==> config.mk <==
export PLATFORM = ihp-sg13g2
export DESIGN_NAME = rf_wb_sched
export DESIGN_NICKNAME = d
export VERILOG_FILES = /design/src/rtl/rf_wb_pkg.sv /design/src/rtl/wb_fifo.sv /design/src/rtl/rf_wb_sched.sv
export SDC_FILE = /design/constraint.sdc
export NUM_CORES = 1
export LEC_CHECK = 0
export BUFFER_PORTS_ARGS = -buffer_cell sg13g2_buf_2
export CORE_UTILIZATION = 53
export DETAILED_ROUTE_END_ITERATION = 8
export GPL_TIMING_DRIVEN = 1
export PLACE_DENSITY = 0.87
export SLEW_MARGIN = 40
export SYNTH_ARGS = -nofsm -noshare
export SYNTH_HDL_FRONTEND = slang
export SYNTH_SLANG_ARGS = --single-unit
==> constraint.sdc <==
create_clock -name clk -period 3.3 [get_ports clk]
set_clock_uncertainty 0.2 [all_clocks]
set_input_delay 0.165 -clock clk [delete_from_list [all_inputs] [get_ports clk]]
set_output_delay 0.165 -clock clk [all_outputs]
set_load 0.05 [all_outputs]
==> src/rtl/rf_wb_pkg.sv <==
// rf_wb_pkg: shared types and helpers for the register-file write-back scheduler.
//   DATA_W / ADDR_W / SEQ_W : default widths of a buffered write
//   wb_entry_t              : one buffered write {addr, data, seq}
//   seq_older(a, b)         : 1 when tag a is older than tag b (modular compare)
package rf_wb_pkg;

    localparam int DATA_W = 32;
    localparam int ADDR_W = 5;
    localparam int SEQ_W  = 3;

    typedef struct packed {
        logic [ADDR_W-1:0] addr;
        logic [DATA_W-1:0] data;
        logic [SEQ_W-1:0]  seq;
    } wb_entry_t;

    // Tags in flight never span more than half the tag space, so the MSB of
    // the modular difference tells which of the two was issued first.
    function automatic logic seq_older(input logic [SEQ_W-1:0] a,
                                       input logic [SEQ_W-1:0] b);
        logic [SEQ_W-1:0] diff;
        diff = a - b;
        return diff[SEQ_W-1];
    endfunction

endpackage

==> src/rtl/wb_fifo.sv <==
// wb_fifo: DEPTH-entry register FIFO of wb_entry_t.
//   clk, rst : clock, asynchronous active-high reset
//   push/din : write one entry (caller guarantees not full)
//   pop      : drop the head entry (caller guarantees not empty)
//   head     : oldest entry, count : number of entries held
//   ents/vlds: every storage slot plus its valid bit, for the bypass scan
module wb_fifo
    import rf_wb_pkg::*;
#(
    parameter int DEPTH = 2
) (
    input  logic                           clk,
    input  logic                           rst,
    input  logic                           push,
    input  wb_entry_t                      din,
    input  logic                           pop,
    output wb_entry_t                      head,
    output logic [$clog2(DEPTH+1)-1:0]     count,
    output wb_entry_t [DEPTH-1:0]          ents,
    output logic [DEPTH-1:0]               vlds
);

    localparam int PTR_W = (DEPTH > 1) ? $clog2(DEPTH) : 1;
    localparam int CNT_W = $clog2(DEPTH+1);

    wb_entry_t [DEPTH-1:0] mem;
    logic [DEPTH-1:0]      vld;
    logic [PTR_W-1:0]      wr_ptr;
    logic [PTR_W-1:0]      rd_ptr;
    logic [CNT_W-1:0]      cnt;

    function automatic logic [PTR_W-1:0] ptr_next(input logic [PTR_W-1:0] p);
        return (p == PTR_W'(DEPTH-1)) ? '0 : p + 1'b1;
    endfunction

    always_ff @(posedge clk or posedge rst) begin
        if (rst) begin
            mem    <= '0;
            vld    <= '0;
            wr_ptr <= '0;
            rd_ptr <= '0;
            cnt    <= '0;
        end else begin
            // Push and pop never address the same slot: pop needs an entry,
            // push needs a free slot, so the two pointers differ whenever both fire.
            if (push) begin
                mem[wr_ptr] <= din;
                vld[wr_ptr] <= 1'b1;
                wr_ptr      <= ptr_next(wr_ptr);
            end
            if (pop) begin
                vld[rd_ptr] <= 1'b0;
                rd_ptr      <= ptr_next(rd_ptr);
            end
            case ({push, pop})
                2'b10:   cnt <= cnt + 1'b1;
                2'b01:   cnt <= cnt - 1'b1;
                default: cnt <= cnt;
            endcase
        end
    end

    assign head  = mem[rd_ptr];
    assign count = cnt;
    assign ents  = mem;
    assign vlds  = vld;

endmodule

==> src/rtl/rf_wb_sched.sv <==
// rf_wb_sched: merges ALU (src0) and load (src1) write-backs into the single
// regfile write port in program order, with a two-port bypass over pending writes.
//   clk, rst                    : clock, asynchronous active-high reset
//   s0_valid/ready/addr/data    : ALU write-back request
//   s1_valid/ready/addr/data    : load write-back request
//   rf_write/rf_waddr/rf_wdata  : regfile write port, one write per cycle
//   byp_addr*/byp_hit*/byp_data*: decode-side lookup of newest pending value
//   pending                     : any write still buffered
// The entry struct takes its widths from rf_wb_pkg; overrides of DATA_W,
// ADDR_W or SEQ_W must match the package values.
module rf_wb_sched #(
    parameter int DATA_W = rf_wb_pkg::DATA_W,
    parameter int ADDR_W = rf_wb_pkg::ADDR_W,
    parameter int DEPTH  = 2,
    parameter int SEQ_W  = rf_wb_pkg::SEQ_W
) (
    input  logic              clk,
    input  logic              rst,
    input  logic              s0_valid,
    output logic              s0_ready,
    input  logic [ADDR_W-1:0] s0_addr,
    input  logic [DATA_W-1:0] s0_data,
    input  logic              s1_valid,
    output logic              s1_ready,
    input  logic [ADDR_W-1:0] s1_addr,
    input  logic [DATA_W-1:0] s1_data,
    output logic              rf_write,
    output logic [ADDR_W-1:0] rf_waddr,
    output logic [DATA_W-1:0] rf_wdata,
    input  logic [ADDR_W-1:0] byp_addr0,
    input  logic [ADDR_W-1:0] byp_addr1,
    output logic              byp_hit0,
    output logic              byp_hit1,
    output logic [DATA_W-1:0] byp_data0,
    output logic [DATA_W-1:0] byp_data1,
    output logic              pending
);

    import rf_wb_pkg::*;

    localparam int CNT_W = $clog2(DEPTH+1);

    logic [SEQ_W-1:0] seq_q;
    logic             acc0, acc1;
    logic [SEQ_W-1:0] tag0, tag1;
    wb_entry_t        in0, in1;
    logic             pop0, pop1;
    wb_entry_t        head0, head1;
    logic [CNT_W-1:0] count0, count1;
    wb_entry_t [DEPTH-1:0] ents0, ents1;
    logic [DEPTH-1:0]      vlds0, vlds1;
    logic             ne0, ne1;

    assign s0_ready = (count0 < CNT_W'(DEPTH));
    assign s1_ready = (count1 < CNT_W'(DEPTH));
    assign acc0     = s0_valid && s0_ready;
    assign acc1     = s1_valid && s1_ready;

    // The load was issued before the ALU op retiring alongside it, so it takes
    // the lower tag when both arrive together.
    assign tag1 = seq_q;
    assign tag0 = (acc0 && acc1) ? seq_q + SEQ_W'(1) : seq_q;

    always_ff @(posedge clk or posedge rst) begin
        if (rst) seq_q <= '0;
        else     seq_q <= seq_q + SEQ_W'(acc0) + SEQ_W'(acc1);
    end

    assign in0 = '{addr: s0_addr, data: s0_data, seq: tag0};
    assign in1 = '{addr: s1_addr, data: s1_data, seq: tag1};

    wb_fifo #(.DEPTH(DEPTH)) u_fifo0 (
        .clk(clk), .rst(rst), .push(acc0), .din(in0), .pop(pop0),
        .head(head0), .count(count0), .ents(ents0), .vlds(vlds0)
    );

    wb_fifo #(.DEPTH(DEPTH)) u_fifo1 (
        .clk(clk), .rst(rst), .push(acc1), .din(in1), .pop(pop1),
        .head(head1), .count(count1), .ents(ents1), .vlds(vlds1)
    );

    assign ne0     = (count0 != '0);
    assign ne1     = (count1 != '0);
    assign pending = ne0 || ne1;

    // Oldest head goes to the regfile and is popped on the same edge.
    always_comb begin
        pop0     = ne0 && (!ne1 || seq_older(head0.seq, head1.seq));
        pop1     = ne1 && !pop0;
        rf_write = ne0 || ne1;
        rf_waddr = '0;
        rf_wdata = '0;
        if (pop0) begin
            rf_waddr = head0.addr;
            rf_wdata = head0.data;
        end else if (pop1) begin
            rf_waddr = head1.addr;
            rf_wdata = head1.data;
        end
    end

    wb_entry_t [2*DEPTH-1:0] all_ents;
    logic [2*DEPTH-1:0]      all_vlds;

    assign all_ents = {ents1, ents0};
    assign all_vlds = {vlds1, vlds0};

    // Returns {hit, data}; data stays zero on a miss.
    function automatic logic [DATA_W:0] byp_scan(input logic [ADDR_W-1:0]     addr,
                                                 input wb_entry_t [2*DEPTH-1:0] ents,
                                                 input logic [2*DEPTH-1:0]      vlds);
        logic      hit;
        wb_entry_t best;
        hit  = 1'b0;
        best = '0;
        for (int i = 0; i < 2*DEPTH; i++) begin
            if (vlds[i] && ents[i].addr == addr &&
                (!hit || seq_older(best.seq, ents[i].seq))) begin
                hit  = 1'b1;
                best = ents[i];
            end
        end
        return {hit, best.data};
    endfunction

    assign {byp_hit0, byp_data0} = byp_scan(byp_addr0, all_ents, all_vlds);
    assign {byp_hit1, byp_data1} = byp_scan(byp_addr1, all_ents, all_vlds);

endmodule

==> flow_summary.ini <==
[critical_path]
worstSetupStartpointType = flip-flop
slowest_stage = a221oi_1
crit_family = compound AO/OA/AOI/OAI gates
cp_max_fo = 7
endpoint_kind = output port
worst-path-buf-inv = 5
worstReg2RegEnd = u_fifo1.count[0]$_DFFE_PP0P_
cp_common_cell = buf_8
cpPeakStageDelay_ps = 220
cp.required_ps = 2930
timing_worst_setup_path_type = flip-flop to output port
reg2reg_setup_slack_ps = 830
reg2reg_depth = 13
worstPathArrival_ps = 2900
r2r-start = u_fifo1.ents[1]$_DFFE_PP0P_
path_cells = nor2b_2 -> a221oi_1 -> buf_2 -> xnor2_1 -> buf_2 -> o21ai_1 -> nand3b_1 -> a21oi_2 -> xor2_1 -> a21o_2 -> a22oi_1 -> a21o_1 -> and4_1 -> buf_8 -> buf_8 -> mux2_1 -> buf_8

[cts]
numCtsBuffers = 49
clk_latency_ps = 380
cts.sinks = 175
tritoncts = done
cts_buffer_depth = 3
clk_pin_slew_worst_paths_ps = 30
htreeDepth = 5
clockRootBuffer = buf_8

[timing]
fin_crit_sh = 0.989
setup_viol = 0
hold_violations = 0
rsz0062_at_grt = true
setup_tns_ps = 0
drv_fanout = 1
period_needed_ps = 3260
drv_slew = 0
max_freq_ghz = 0.306
slew_headroom = 0.750
worst_pin_slew_ps = 627

[floorplanning]
die_h_um = 232
dieWidth_um = 232
core_um2 = 37900
die-area_um2 = 54000
well_tap_count = 0
ios = 195
initial_core_util = 0.544
fp-row-count = 51

[global_route]
grt_max_degree = 17
grt_remaining_overflow = 0
grt_antenna_before_repair = 0
grt_pass1_wl_mm = 78.5
first_global_vias = 10640
track_usage = 0.125

[layout]
layout_commonest_cell = mux2_1
final_nets = 1676
final_util = 0.702
seqCellArea_um2 = 8600
final_cell_mix = mux2_1, buf_2, dfrbpq_1
multi_input_area_um2 = 11000
drive_gt1_frac = 0.200
n_fill_cell = 1579
fin_area_um2 = 26600
antenna_cells = 0
syn_to_final_growth_pct = 28.9

[yosys]
syn_area_um2 = 20600
synth_cell_types = 32
synth_seq_area_share = 0.415
synthesis.nets = 1261
synth_cells = 1173
syn_area_per_cell_um2 = 17.6
yosys_warnings = 1
ys_ff_latch = 175

[routing]
wl_metal2_mm = 27.8
wl_per_cell_um = 33.6
wl_mm = 53.8
route.metal4.wl_mm = 3.99
ant_nets = 0
drc = 0
routed_via_density = 6.79
dr.pass1.iters = 5
metal3_length_mm = 22.0
drtIter0Drc = 951
vias = 10871

[flow_run]
drv_cap = 0

[hold_path]
hold_path_startpoint = u_fifo1.wr_ptr$_DFFE_PP0P_
hold_class = flip-flop to flip-flop
hold_end = u_fifo1.wr_ptr$_DFFE_PP0P_
hold_depth = 1

[placement]
port_buffers = 194
placed_cell_area_um2 = 22600
hpwl_mm = 38.1
gp_congestion = 0.533

[power]
power_density_nw_per_um2 = 528
p_leak_nw = 966
ir_drop_v = 0.00734

[outcome]
violations = fanout limit
status = finished, violations left
[worst max-delay path by stage]
stage,start,end,depth (start not counted)
5_1_grt,u_fifo0.ents[2]$_DFFE_PP0P_,byp_data1[8],18
2_1_floorplan,u_fifo0.ents[79]$_DFFE_PP0P_,byp_data0[10],16
3_5_place_dp,byp_addr0[1],byp_data0[14],17
4_1_cts,u_fifo0.ents[75]$_DFFE_PP0P_,byp_data0[15],17
3_3_place_gp,byp_addr0[1],byp_data0[10],17
6_report,u_fifo0.ents[40]$_DFFE_PP0P_,byp_data0[12],17
[cell usage after synthesis]
| cell | n | area share |
|---|---|---|
| or4_1 | 3 | 0.0021 |
| nand2_1 | 64 | 0.022 |
| and2_1 | 7 | 0.0031 |
| or2_1 | 4 | 0.0018 |
| buf_2 | 7 | 0.0031 |
| nor2_1 | 63 | 0.022 |
| a21o_1 | 8 | 0.0049 |
| mux2_1 | 296 | 0.26 |
| nor4_1 | 4 | 0.0021 |
| buf_8 | 6 | 0.0069 |
| o21ai_1 | 50 | 0.022 |
| xnor2_1 | 33 | 0.023 |
| inv_1 | 53 | 0.014 |
| or3_1 | 2 | 0.0012 |
| a221oi_1 | 9 | 0.0063 |
| nor3_1 | 8 | 0.0035 |
| nand2_2 | 1 | 0.00053 |
| buf_4 | 5 | 0.0035 |
| dfrbpq_1 | 175 | 0.42 |
| and4_1 | 3 | 0.0021 |
| xor2_1 | 30 | 0.021 |
| a22oi_1 | 80 | 0.042 |
| and3_1 | 40 | 0.025 |
| buf_1 | 87 | 0.031 |
| a21oi_1 | 88 | 0.039 |
| nand2b_1 | 8 | 0.0035 |
| a21oi_2 | 1 | 0.00070 |
| nand4_1 | 8 | 0.0042 |
| nand3_1 | 18 | 0.0079 |
| nand3b_1 | 3 | 0.0018 |
| nor4_2 | 1 | 0.0011 |
| nor2b_1 | 8 | 0.0035 |
[layer usage]
metal,vias up,GRT usage,share of wire
Metal3,592,0.184,0.41
Metal5,-,0,0.00087
Metal2,5112,0.325,0.52
Metal1,5161,-,-
Metal4,6,0.00621,0.074
[stage by stage]
stage	hold slack (ps)	worst slack, ps	power, W	std cells
floorplan	66.8	689	0.00953	1173
global placement	78.7	273	0.0111	1413
detailed placement	89.3	118	0.0113	1413
CTS	102	0.304	0.0136	1568
global route	118	-93.5	0.0147	1601
finish	96.5	35.7	0.0141	1601
[repair_timing]
action                                  CTS  global route
setup buffers                            14            34
resized for setup                        14           125
endpoints found under the hold margin   161             0
endpoints found under the setup margin   64            64
pin swaps                                 8            34
hold buffers                             77             0
[registers in the layout (all words and copies together), names as in the netlist]
name            count
u_fifo0.ents       80
u_fifo1.ents       80
seq_q               3
u_fifo0.count       2
u_fifo0.vlds        2
u_fifo1.count       2
u_fifo1.vlds        2
u_fifo0.rd_ptr      1
u_fifo0.wr_ptr      1
u_fifo1.rd_ptr      1
u_fifo1.wr_ptr      1
[worst reg2reg max path: cells and delay by family, from the launching register on]
family,cells,stage delay (ps)
AOI/OAI and AO/OA,2,190
and+or+nand+nor,4,580
xor gates and xnor gates,2,240
buffers and inverters,5,870
DFF,1,240
[where the power goes]
group / switching [W] / total (W) / internal, W
Sequential: 0.000828 / 0.00521 / 0.00439
Combinational: 0.00393 / 0.00667 / 0.00274
Clock: 0.000737 / 0.00219 / 0.00145
[kinds of logic after synthesis]
kind of cell / count (synthesis) / synth area share
and+or+nand+nor: 245 / 0.108
AOI/OAI and AO/OA: 236 / 0.115
xor gates and xnor gates: 63 / 0.0443
DFF: 175 / 0.415
buffers and inverters: 158 / 0.0580
muxes: 296 / 0.260
[area by class of cell]
type                            instances  area share
Multi-Input combinational cell        840       0.411
Sequential cell                       175       0.323
Timing Repair Buffer                  469       0.195
Clock buffer                           49      0.0565
Inverter                               53      0.0110
Clock inverter                         15     0.00307
Power figures use the tool's default switching activity.
